--- config.mk ---
export PLATFORM = ihp-sg13g2
export DESIGN_NAME = hyperbus_burst_splitter
export DESIGN_NICKNAME = d
export VERILOG_FILES = /design/src/rtl/hyperbus_burst_splitter.sv
export SDC_FILE = /design/constraint.sdc
export NUM_CORES = 1
export LEC_CHECK = 0
export ABC_AREA = 1
export BUFFER_PORTS_ARGS = -buffer_cell sg13g2_buf_2
export CORE_MARGIN = 20
export CORE_UTILIZATION = 30
export DETAILED_ROUTE_END_ITERATION = 10
export GPL_ROUTABILITY_DRIVEN = 0
export SYNTH_ARGS = -nofsm -noshare
export SYNTH_HDL_FRONTEND = slang
export SYNTH_SLANG_ARGS = --single-unit
--- constraint.sdc ---
create_clock -name clk_i -period 3.45 [get_ports clk_i]
set_clock_uncertainty 0.1 [all_clocks]
set_input_delay 0.345 -clock clk_i [delete_from_list [all_inputs] [get_ports clk_i]]
set_output_delay 0.345 -clock clk_i [all_outputs]
set_load 0.02 [all_outputs]
--- src/rtl/hyperbus_burst_splitter.sv ---
// Splits a word-length transfer command into consecutive sub-bursts no longer than the latched max.
// One command at a time: in_ready_o only in IDLE, sub-bursts issued back to back, one bubble per command.
module hyperbus_burst_splitter #(
  parameter int AddrWidth     = 32,
  parameter int LenWidth      = 16,
  parameter int MaxBurstWidth = 16
) (
  input  logic                     clk_i,
  input  logic                     rst_ni,
  input  logic [MaxBurstWidth-1:0] cfg_max_burst_i,
  input  logic                     in_valid_i,
  output logic                     in_ready_o,
  input  logic [AddrWidth-1:0]     in_addr_i,
  input  logic [LenWidth-1:0]      in_len_i,
  input  logic                     in_write_i,
  output logic                     out_valid_o,
  input  logic                     out_ready_i,
  output logic [AddrWidth-1:0]     out_addr_o,
  output logic [LenWidth-1:0]      out_len_o,
  output logic                     out_write_o,
  output logic                     out_first_o,
  output logic                     out_last_o,
  output logic                     busy_o
);

  localparam int RemWidth = LenWidth + 1;
  localparam int CmpWidth = (RemWidth > MaxBurstWidth) ? RemWidth : MaxBurstWidth;

  localparam logic [0:0] IDLE  = 1'b0;
  localparam logic [0:0] SPLIT = 1'b1;

  logic [0:0]               state_q;
  logic [AddrWidth-1:0]     addr_q;
  logic [RemWidth-1:0]      rem_q;
  logic [MaxBurstWidth-1:0] max_q;
  logic                     write_q;
  logic                     first_q;

  logic [CmpWidth-1:0]      rem_ext;
  logic [CmpWidth-1:0]      max_ext;
  logic [RemWidth-1:0]      chunk;
  logic                     last;
  logic                     busy;

  assign rem_ext = CmpWidth'(rem_q);
  assign max_ext = CmpWidth'(max_q);

  // A max larger than any possible remainder never wins the compare, so it acts as unlimited.
  always_comb begin
    chunk = rem_q;
    if (max_q != '0 && rem_ext > max_ext) begin
      chunk = max_ext[RemWidth-1:0];
    end
  end

  assign last = (rem_q == chunk);
  assign busy = (state_q == SPLIT);

  assign in_ready_o  = (state_q == IDLE);
  assign busy_o      = busy;
  assign out_valid_o = busy;
  assign out_addr_o  = busy ? addr_q : '0;
  assign out_len_o   = busy ? LenWidth'(chunk - RemWidth'(1)) : '0;
  assign out_write_o = busy & write_q;
  assign out_first_o = busy & first_q;
  assign out_last_o  = busy & last;

  always_ff @(posedge clk_i or negedge rst_ni) begin
    if (!rst_ni) begin
      state_q <= IDLE;
      addr_q  <= '0;
      rem_q   <= '0;
      max_q   <= '0;
      write_q <= 1'b0;
      first_q <= 1'b0;
    end else begin
      case (state_q)
        IDLE: begin
          if (in_valid_i) begin
            state_q <= SPLIT;
            addr_q  <= in_addr_i & ~AddrWidth'(1);
            rem_q   <= RemWidth'(in_len_i) + RemWidth'(1);
            max_q   <= cfg_max_burst_i;
            write_q <= in_write_i;
            first_q <= 1'b1;
          end
        end
        SPLIT: begin
          if (out_ready_i) begin
            first_q <= 1'b0;
            if (last) begin
              state_q <= IDLE;
            end else begin
              addr_q <= addr_q + AddrWidth'({chunk, 1'b0});
              rem_q  <= rem_q - chunk;
            end
          end
        end
        default: state_q <= IDLE;
      endcase
    end
  end

endmodule

# After elaboration in Yosys (flattened, before gate mapping)
# Index checks and enable logic that the tools add are counted.
# W data, S select, Z words.
# op_classes
n_addsub	4
multipliers	0
div	0
n_lt_le_gt_ge	1
eq_ne	4
shifts	0
mux	18
n_bitwise	4
n_reduce_logical	5
# ops
op	count
$mux W32	4
$mux W17	4
$pmux W32 S2	1
$pmux W17 S2	1
$add A32 B18 Y32	1
$add A16 B1 Y17 const B	1
$eq A17 B17 Y1	1
$gt A17 B16 Y1	1
$sub A17 B17 Y17	1
$mux W16	1
$reduce_bool A16 Y1	1
$sub A16 B1 Y16 const B	1
$ne A2 B2 Y1 const B	3
$mux W1	5
$pmux W1 S2	2
$reduce_and A2 Y1	2
$and A1 B1 Y1	3
$reduce_and A3 Y1	1
$logic_and A1 B1 Y1	1
$not A1 Y1	1
# word_totals
reg_bits	68
latchBits	0
ram_bits	0
romBits	0
inputBits	69
out_inout_bits	54
word_cells	42
n_memories	0

# Longest topological paths before layout
# Gate-level depths: netlist of the first run.
# depth
word_depth	7
depth_mapped	49
depth_no_buf	48

# Worst setup path before layout of the first run
# OpenSTA, ideal clock, no wires.
# synth_path
kind	register to output
from	reg max_q[4]
to	out out_len_o[15]
arrival_time_ps	2785
t_required_ps	3005
path_slack_ps	220
path_stages_with_launch	48
n_path_buf	1
path_cell_list	dfrbpq_1 > xnor2_1 > nand2_2 > nor2b_2 > nand2_2 > nand2_2 > nand2_2 > nand2_2 > nand2_2 > nand2_2 > nand2_2 > nand2_2 > nand2_2 > nand2_2 > nand2_2 > nand2_2 > nand2_2 > nand2_2 > [12 not listed] > nor2_1 > nand2_2 > nor2_2 > inv_2 > nor2_1 > inv_2 > nor2_1 > inv_2 > nor2_1 > inv_2 > nor2_1 > inv_2 > nor2_1 > inv_1 > nor2_1 > inv_1 > o21ai_1 > a21oi_1
# synth_between
elab_chain_cells	5
word_cells_on_any_way	6
classes_between	add/sub: 1; order compare: 1; mux: 2; reduce/logical: 2
# synth_lines
item	line_no	source
from (decl)	35	logic [MaxBurstWidth-1:0] max_q;
from (signal assigned)	83	max_q <= cfg_max_burst_i;
$gt A17 B16 Y1 or $reduce_bool A16 Y1 (tied branches)	51	if (max_q != '0 && rem_ext > max_ext) begin
$logic_and A1 B1 Y1	51	
$mux W17 (*)	51	
$sub A16 B1 Y16 (*)	63	assign out_len_o = busy ? LenWidth'(chunk - RemWidth'(1)) : '0;
$mux W16 (*)	63	
to (decl)	19	output logic [LenWidth-1:0] out_len_o,
# Every way passes the cells marked *; elsewhere a longest branch is shown, timed or not.

# Final worst setup path of the first run
# layout_path
from	reg max_q[4]
to	reg rem_q[2] (netlist: rem_ext[2])
# layout_between
elab_chain_cells	7
word_cells_on_any_way	11
classes_between	add/sub: 1; order compare: 1; eq/ne: 2; mux: 4; reduce/logical: 3
# layout_lines
item	line_no	source
$gt A17 B16 Y1 or $reduce_bool A16 Y1 (tied branches)	51	
$logic_and A1 B1 Y1	51	
$mux W17 (*)	51	
$sub A17 B17 Y17	95	rem_q <= rem_q - chunk;
$mux W17	91	if (last) begin
$mux W17	89	if (out_ready_i) begin
$pmux W17 S2	77	case (state_q)
to (signal assigned)	82	rem_q <= RemWidth'(in_len_i) + RemWidth'(1);
to (signal assigned)	95	
to (decl)	34	logic [RemWidth-1:0] rem_q;
# Every way passes the cells marked *; elsewhere a longest branch is shown, timed or not. The select of a mux whose other input is x is not followed.
# A chain may end at the register's enable or synchronous reset.

==> metrics.yaml, run 1 <==
path_class: "reg2reg"
tap-cell-count: 0
r2r_end: "rem_ext[2]"
clk_pin_slew_worst_paths_ns: 0.03
critPathLaunchType: "flop"
status: "finished, violations left"
grtUsageTotal: 0.0758
reg2regPathDepth: 48
grt_pass1_wl_microns: 45300
cts_tree: "built"
avgSynthCellArea_sq_um: 11.1
max_freq_mhz: 257
yosysUniqueCellTypes: 34
wl_per_cell_microns: 23.9
holdCritPathClass: "in2reg"
min_period_ns: 3.90
cp_num_buf_inv: 28
yosysWarnings: 1
rsz0062_at_grt: "true"
cp_max_fo: 5
endpoint: "rem_ext[2]"
worstPathArrival_ns: 3.96
drv_fanout: 1
hold_slack_ns: 0.110
grt_pass1_vias: 7143
yosysMostFrequentCell: "nand2_1"
final_antenna_net_count: 0
drive_above_1_share: 0.204
io_pins: 123
r2r_slack_ns: -0.45
ys_seq_elements: 67
max_stage_delay_ns: 0.20
synth_top_flop_cell: "dfrbpq_1"
cp-end-kind: "flop"
violations: "max-fanout violations, negative setup slack"
synth_cells: 958
initial_core_util: 0.306
cts_buffer_depth: 2
yosysTopAreaCellShare: 0.307
vias: 7595
finalSetupViolCount: 17
cap_viol_max_count: 0
antenna_found_initial: 0
crit_path_frequent_cell: "buf_1"
drcViolationCount: 0
fp-row-count: 49
cts_hold_buffers: 0
drtIter0Drc: 333
cts_sinks: 67
hpwl_microns: 23500
post-route-period-util: 1.13
synth_area_leader_cell: "dfrbpq_1"
n_antenna_cell: 0
slew_headroom: 0.873
die_w_microns: 229
netlist_top_cells_count: "nand2_1 (184), inv_1 (141), nor2_1 (132), o21ai_1 (81), a21oi_1 (71)"
insertion_delay_ns: 0.31
cp_slowest_cell: "dfrbpq_2"
vias_per_cell: 5.59
htree_levels: 4
fin_ws_ns: -0.449
die_h_microns: 229
cp_data_required_time_ns: 3.51
reg2reg_from: "max_q[4]"
critical_path.top_delay_family: "buffers and inverters"
fin_nets: 1416
grt-ovfl-total: 0
grt_max_degree: 17
synth_nets: 1027
dp.cells: 1167
netlist_top_cells_area: "dfrbpq_1 (31%), nand2_1 (13%), nor2_1 (9.0%)"
wirelength_microns: 32500
fill_cells: 2236
portBuffers: 120
cts_buffers: 17
die-area_sq_um: 52300
yosysSeqAreaShare: 0.307
final-instance-count-excl-fill: 1358
worstMarginPinSlew_ns: 0.319
cp.depth: 48
startpoint: "max_q[4]"
core_area_sq_um: 34900
area_delta_synth_final_pct: 37.8
cts_root_buf: "buf_8"
timing_hold_violations_final: 0
finalMaxSlewViolations: 0
syn_area_sq_um: 10700
drtPass1Iterations: 4
worst min-delay path by stage:
stage	startpoint	to	slack [ns]	depth (start not counted)
3_5_place_dp	first_q	first_q	0.19	2
3_3_place_gp	first_q	first_q	0.18	2
4_1_cts	cfg_max_burst_i[8]	max_q[8]	0.1	3
5_1_grt	in_write_i	write_q	0.09	2
2_1_floorplan	first_q	first_q	0.17	2
6_report	cfg_max_burst_i[12]	max_q[12]	0.11	3
sequential cells by signal, indices dropped and copies added, names as in the netlist:
| name | count |
|---|---|
| addr_q | 31 |
| rem_ext | 17 |
| max_q | 16 |
| busy_o | 1 |
| first_q | 1 |
| write_q | 1 |
worst register-to-register path, delay by kind of cell, from the launching register on:
kind                   cells  stage delay (ns)
flip-flops                 1             0.20
AO/OA/AOI/OAI              2             0.26
AND/OR/NAND/NOR           18             0.90
buffers and inverters     28             2.27
area by class of cell:
| type | instances | area, sq um | share of cell area |
|---|---|---|---|
| Clock inverter | 13 | 70.8 | 0.00481 |
| Timing Repair Buffer | 408 | 3350 | 0.228 |
| Clock buffer | 17 | 749 | 0.0509 |
| Tie cell | 1 | 7.26 | 0.000493 |
| Sequential cell | 67 | 3290 | 0.224 |
| Multi-Input combinational cell | 690 | 6290 | 0.427 |
| Inverter | 162 | 958 | 0.0651 |
cell usage in the layout (no fill, tap or decap), drive strengths merged:
master / n
and3: 1
nor3: 15
dfrbpq: 67
and2: 5
nor2b: 16
nor2: 139
o21ai: 81
nand3: 33
nand4: 8
tielo: 1
a22oi: 25
a21oi: 71
a221oi: 1
nand2: 213
nand3b: 1
inv: 175
nor4: 5
buf: 425
xor2: 10
a21o: 18
mux2: 5
nand2b: 28
xnor2: 15
logic make-up (layout without fill, tap and decap cells):
family,count (synthesis),count (layout),share of synthesized area
simple gates,464,464,0.352
buf+inv,200,600,0.120
compound gates,196,196,0.177
flops,67,67,0.307
xor+xnor,25,25,0.0340
mux,5,5,0.00850
other cells,1,1,0.000680
routing by layer:
layer   share of wire  track usage  routed length, microns  vias up
Metal1              -            -                       -     3861
Metal4          0.088      0.00498                    2860        8
Metal3           0.43        0.126                   14000      365
Metal2           0.48        0.178                   15600     3361
Metal5        0.00037            0                      12        -
stage by stage:
| stage | utilization | worst slack, ns | instance area, sq um | setup TNS [ns] |
|---|---|---|---|---|
| finish | 0.422 | -0.449 | 14700 | -3.00 |
| global route | 0.422 | -0.669 | 14700 | -10.92 |
| CTS | 0.404 | -0.0749 | 14100 | -0.299 |
| global placement | 0.355 | -0.00319 | 12400 | -0.00319 |
| floorplan | - | 0.220 | 10700 | 0 |
| detailed placement | 0.355 | -0.0806 | 12400 | -0.342 |
timing repair:
item | CTS | global route
setup endpoints to repair | 15 | 35
setup buffers | 105 | 90
pin swaps | 25 | 35
resized for setup | 38 | 44
cloned | 0 | 0
Power of run 1 is left out: the tool's default activity adds up to more than one toggle a clock period on the data nets, which glitch-free logic cannot reach.
==> run 2: changes to the inputs <==
--- a/config.mk
+++ b/config.mk
@@ -8,7 +8,7 @@
 export ABC_AREA = 1
 export BUFFER_PORTS_ARGS = -buffer_cell sg13g2_buf_2
 export CORE_MARGIN = 20
-export CORE_UTILIZATION = 30
+export CORE_UTILIZATION = 40
 export DETAILED_ROUTE_END_ITERATION = 10
 export GPL_ROUTABILITY_DRIVEN = 0
 export SYNTH_ARGS = -nofsm -noshare
==> constraint.sdc (replaced) <==
create_clock -name clk_i -period 3.2 [get_ports clk_i]
set_clock_uncertainty 0.1 [all_clocks]
set_input_delay 0.32 -clock clk_i [delete_from_list [all_inputs] [get_ports clk_i]]
set_output_delay 0.32 -clock clk_i [all_outputs]
set_load 0.02 [all_outputs]
==> run 2 against run 1 <==
Compared with the run above:
- die area shrank 21%
- the run still ends with max-fanout violations, negative setup slack unresolved
- design area grew 6.4%
- via count grew 3.3%
- critical endpoint is now rem_ext[5]
- clock-buffer cell count is the same
- global-route usage grew 2.4 points
==> metrics.yaml, run 2 (same netlist as run 1, synthesis figures left out) <==
status: "finished, violations left"
violations: "max-fanout violations, negative setup slack"
die_h_microns: 203  # -11%
grt-ovfl-total: 0  # unchanged
n_antenna_cell: 0  # unchanged
fin_nets: 1509  # +6.6%
holdCritPathClass: "in2reg"
final_antenna_net_count: 0  # unchanged
htree_levels: 4  # unchanged
cts_tree: "built"
max_freq_mhz: 274  # +6.9%
slew_headroom: 0.821  # -0.0518
layout_common_cells: "buf_1 (334), nand2_1 (156), buf_2 (151), inv_1 (150), nor2_1 (114)"
initial_core_util: 0.412  # +0.106
dp.cells: 1260  # +8.0%
largest_register_ff_count: 31  # unchanged
io_pins: 123  # unchanged
insertion_delay_ns: 0.30  # about the same
critPathLaunchType: "flop"
fin_ws_ns: -0.447  # +0.00163 ns
regMostFlops: "addr_q"
wirelength_microns: 32300  # -0.58%
cts_buffers: 17  # unchanged
dp_slack_ns: -0.206  # -0.125 ns
path_class: "reg2reg"
vias: 7844  # +3.3%
cp_slowest_cell: "dfrbpq_2"
tap-cell-count: 0  # unchanged
wl_per_cell_microns: 22.3  # -7.0%
die_w_microns: 203  # -11%
fill_cells: 1446  # -35%
multiInputGateArea_sq_um: 6410  # +2.0%
worstMarginPinSlew_ns: 0.449  # +0.130 ns
tns_ns: -9.88  # -6.88 ns
clk_pin_slew_worst_paths_ns: 0.03  # about the same
final_common_cell: "buf_1"
cts_buffer_depth: 2  # unchanged
finalMaxSlewViolations: 0  # unchanged
vias_per_cell: 5.41  # -3.3%
grt_max_degree: 17  # unchanged
worstPathArrival_ns: 3.72  # -0.24 ns
final-instance-count-excl-fill: 1451  # +6.8%
cp_data_required_time_ns: 3.27  # -0.24 ns
fin_area_sq_um: 15700  # +6.4%
finalSetupViolCount: 39  # +22
core_area_sq_um: 25900  # -26%
cts_root_buf: "buf_8"
die-area_sq_um: 41400  # -21%
drv_fanout: 1  # unchanged
cts_hold_buffers: 0  # unchanged
cp_max_fo: 4  # -1
rsz0062_at_grt: "true"
area_delta_synth_final_pct: 46.7
max_stage_delay_ns: 0.20  # about the same
drtPass1Iterations: 5  # +1
post-route-period-util: 1.14  # +0.00965
portBuffers: 120  # unchanged
drtIter0Drc: 606  # +82%
cap_viol_max_count: 0  # unchanged
timing_hold_violations_final: 0  # unchanged
cts_sinks: 67  # unchanged
grt_pass1_wl_microns: 48300  # +6.6%
cp-end-kind: "flop"
antenna_found_initial: 0  # unchanged
grt_pass1_vias: 7650  # +7.1%
crit_path_frequent_cell: "buf_1"
placed_area_sq_um: 13100  # +5.5%
drive_above_1_share: 0.224  # +0.0200
hpwl_microns: 22500  # -4.7%
fp-row-count: 42  # -14%
min_period_ns: 3.65  # -0.252 ns
grtUsageTotal: 0.100  # +0.0245
seqCellArea_sq_um: 3290  # about the same
drcViolationCount: 0  # unchanged
run 2: critical path, delay by kind of cell, from the launching register on:
family	cells	cell delay, ns
buf+inv	25	1.73
simple gates	10	0.90
compound gates	4	0.43
flops	1	0.20
xor+xnor	1	0.15
run 2: final timing paths:
kind | start | to | slack [ns] | depth (start not counted)
setup / recovery | rem_ext[4] | rem_ext[5] | -0.45 | 40
hold / removal | cfg_max_burst_i[5] | max_q[5] | 0.09 | 3
setup reg to reg | rem_ext[4] | rem_ext[5] | -0.45 | 40
hold reg to reg | rem_ext[16] | rem_ext[16] | 0.21 | 2
max in group asynchronous | rst_ni | addr_q[13] | 2.18 | 4
min in group asynchronous | rst_ni | rem_ext[16] | 0.17 | 1
run 2: timing repair:
action,CTS,global route
pin swaps,31,43
setup buffers,186,45
resized for setup,55,80
setup endpoints to repair,27,48
run 2: metrics by stage:
step	utilization	hold WS, ns
floorplan	-	0.171
finish	0.604	0.0870
detailed placement	0.504	0.200
global placement	0.504	0.197
CTS	0.594	0.0679
global route	0.604	0.0665
run 2: area by class of cell:
type / count / area share
flip-flops and latches: 67 / 0.210
clock buffers: 17 / 0.0478
inverters: 162 / 0.0612
clock inverters: 13 / 0.00452
repair buffers: 501 / 0.267
tie cells: 1 / 0.000463
multi-input cells: 690 / 0.409
run 2: metal layers:
metal / track usage / wire length (microns) / vias to the layer above
Metal5: 0 / 1 / -
Metal4: 0.0119 / 2790 / 2
Metal3: 0.145 / 12800 / 365
Metal2: 0.258 / 16700 / 3427
Metal1: - / - / 4050
Power of run 2 is left out for the same reason.
==> run 3: changes to the inputs <==
--- a/config.mk
+++ b/config.mk
@@ -11,6 +11,8 @@
 export CORE_UTILIZATION = 40
 export DETAILED_ROUTE_END_ITERATION = 10
 export GPL_ROUTABILITY_DRIVEN = 0
+export PLACE_DENSITY = 0.7
+export RECOVER_POWER = 100
 export SYNTH_ARGS = -nofsm -noshare
 export SYNTH_HDL_FRONTEND = slang
 export SYNTH_SLANG_ARGS = --single-unit
==> run 3 against run 2 <==
Compared with the run above:
- the flow still finishes with violations (max-fanout violations, negative setup slack)
- register-to-register slack about the same
- clock-buffer cell count unchanged
- global-route usage up 0.56 points
- first-iteration DRC count up 0.99%
- highest routed layer unchanged
==> metrics.yaml, run 3 (same netlist as run 1, synthesis figures left out) <==
slew_headroom: 0.839  # +0.0183
cp-end-kind: "primary output"
die-area_sq_um: 41400  # unchanged
clk_pin_slew_worst_paths_ns: 0.03  # about the same
status: "finished, violations left"
cp_max_fo: 4  # unchanged
cts_root_buf: "buf_8"
min_period_ns: 3.79  # +0.139 ns
hold_slack_ns: 0.0865  # -0.000582 ns
r2r_slack_ns: -0.45  # about the same
cap_viol_max_count: 0  # unchanged
use_metal4: 0.0177  # +0.00584
die_w_microns: 203  # unchanged
critPathLaunchType: "flop"
final_core_util: 0.595  # -0.00938
metal3_usage: 0.148  # +0.00330
portBuffers: 120  # unchanged
insertion_delay_ns: 0.31  # about the same
vias_per_cell: 5.47  # +1.1%
grt_pass1_vias: 7897  # +3.2%
largest_register_ff_count: 31  # unchanged
violations: "max-fanout violations, negative setup slack"
cts_buffer_depth: 2  # unchanged
cts_hold_buffers: 0  # unchanged
vias: 7808  # -0.46%
htree_levels: 4  # unchanged
io_pins: 123  # unchanged
wl_per_cell_microns: 22.4  # +0.75%
rsz0062_at_grt: "true"
fin_ws_ns: -0.586  # -0.139 ns
drcViolationCount: 0  # unchanged
timing_hold_violations_final: 0  # unchanged
reg2reg_from: "rem_ext[4]"
startpoint: "rem_ext[4]"
post-route-period-util: 1.18  # +0.0434
fin_nets: 1486  # -1.5%
finalMaxSlewViolations: 0  # unchanged
holdCritPathClass: "in2reg"
cts_sinks: 67  # unchanged
busiest_layer: "Metal2"
fp-row-count: 42  # unchanged
reg2regPathDepth: 47  # +18%
drtPass1Iterations: 5  # unchanged
r2r_end: "addr_q[10]"
worstPathArrival_ns: 3.37  # -0.35 ns
grtUsageTotal: 0.106  # +0.00562
drive_above_1_share: 0.179  # -0.0447
cts_buffers: 17  # unchanged
cp_slowest_cell: "dfrbpq_2"
dp_slack_ns: -0.232  # -0.0261 ns
hpwl_microns: 22400  # -0.16%
grt_max_degree: 17  # unchanged
cp_data_required_time_ns: 2.78  # -0.49 ns
initial_core_util: 0.412  # unchanged
gr-usage-metal2: 0.274  # +0.0155
die_h_microns: 203  # unchanged
endpoint: "out_len_o[15]"
n_antenna_cell: 0  # unchanged
layout_common_cells: "buf_1 (365), nand2_1 (165), inv_1 (151), nor2_1 (117), buf_2 (92)"
min_path_cells: 3  # unchanged
final_antenna_net_count: 0  # unchanged
final_common_cell: "buf_1"
path_class: "reg2out"
antenna_found_initial: 0  # unchanged
drv_fanout: 1  # unchanged
grt-ovfl-total: 0  # unchanged
tap-cell-count: 0  # unchanged
max_stage_delay_ns: 0.20  # about the same
core_area_sq_um: 25900  # unchanged
max_freq_mhz: 264  # -3.7%
grt_pass1_wl_microns: 51200  # +5.9%
finalSetupViolCount: 40  # +2.6%
crit_path_frequent_cell: "nand2_2"
area_delta_synth_final_pct: 44.4
drtIter0Drc: 612  # +0.99%
wirelength_microns: 32000  # -0.85%
cts_tree: "built"
regMostFlops: "addr_q"
worstMarginPinSlew_ns: 0.403  # -0.0459 ns
==> run 3: worst max-delay path: cells and delay by family (launching register included) <==
kind | cells | cell delay (ns)
buf+inv | 15 | 0.98
flops | 1 | 0.20
simple gates | 28 | 1.47
xor+xnor | 1 | 0.12
compound gates | 3 | 0.28
==> run 3: what timing repair did <==
item,in CTS,in global routing
endpoints found under the hold margin,0,0
pin swaps,43,42
endpoints found under the setup margin,27,48
setup buffers,246,29
resized for setup,63,49
==> run 3: area by class of cell <==
cell class | count | area [sq um]
inverter | 162 | 963
timing repair buffer | 478 | 3980
sequential | 67 | 3290
fill | 1475 | 10500
clock inverter | 13 | 70.8
tie | 1 | 7.26
multi-input combinational | 690 | 6350
clock buffer | 17 | 749
==> run 3: layer usage <==
metal	routed length, microns	vias to the layer above	share of wire
Metal1	-	4008	-
Metal2	16800	3448	0.52
Metal3	12700	348	0.40
Metal4	2550	4	0.080
Metal5	11	-	0.00034
==> run 3: worst min path at each step <==
stage	from	endpoint	slack, ns
6_report	cfg_max_burst_i[9]	max_q[9]	0.09
5_1_grt	cfg_max_burst_i[4]	max_q[4]	0.08
4_1_cts	cfg_max_burst_i[9]	max_q[9]	0.08
3_5_place_dp	first_q	first_q	0.19
3_3_place_gp	first_q	first_q	0.19
2_1_floorplan	first_q	first_q	0.17
==> run 3: stage by stage <==
stage | instance area (sq um) | setup TNS (ns) | instances
2_1_floorplan | 10700 | 0 | 958
3_3_place_gp | 12900 | -0.626 | 1238
3_5_place_dp | 12900 | -2.50 | 1238
4_1_cts | 15600 | -7.61 | 1483
5_1_grt | 15400 | -23.05 | 1428
6_report | 15400 | -12.25 | 1428
Power of run 3 is left out for the same reason.
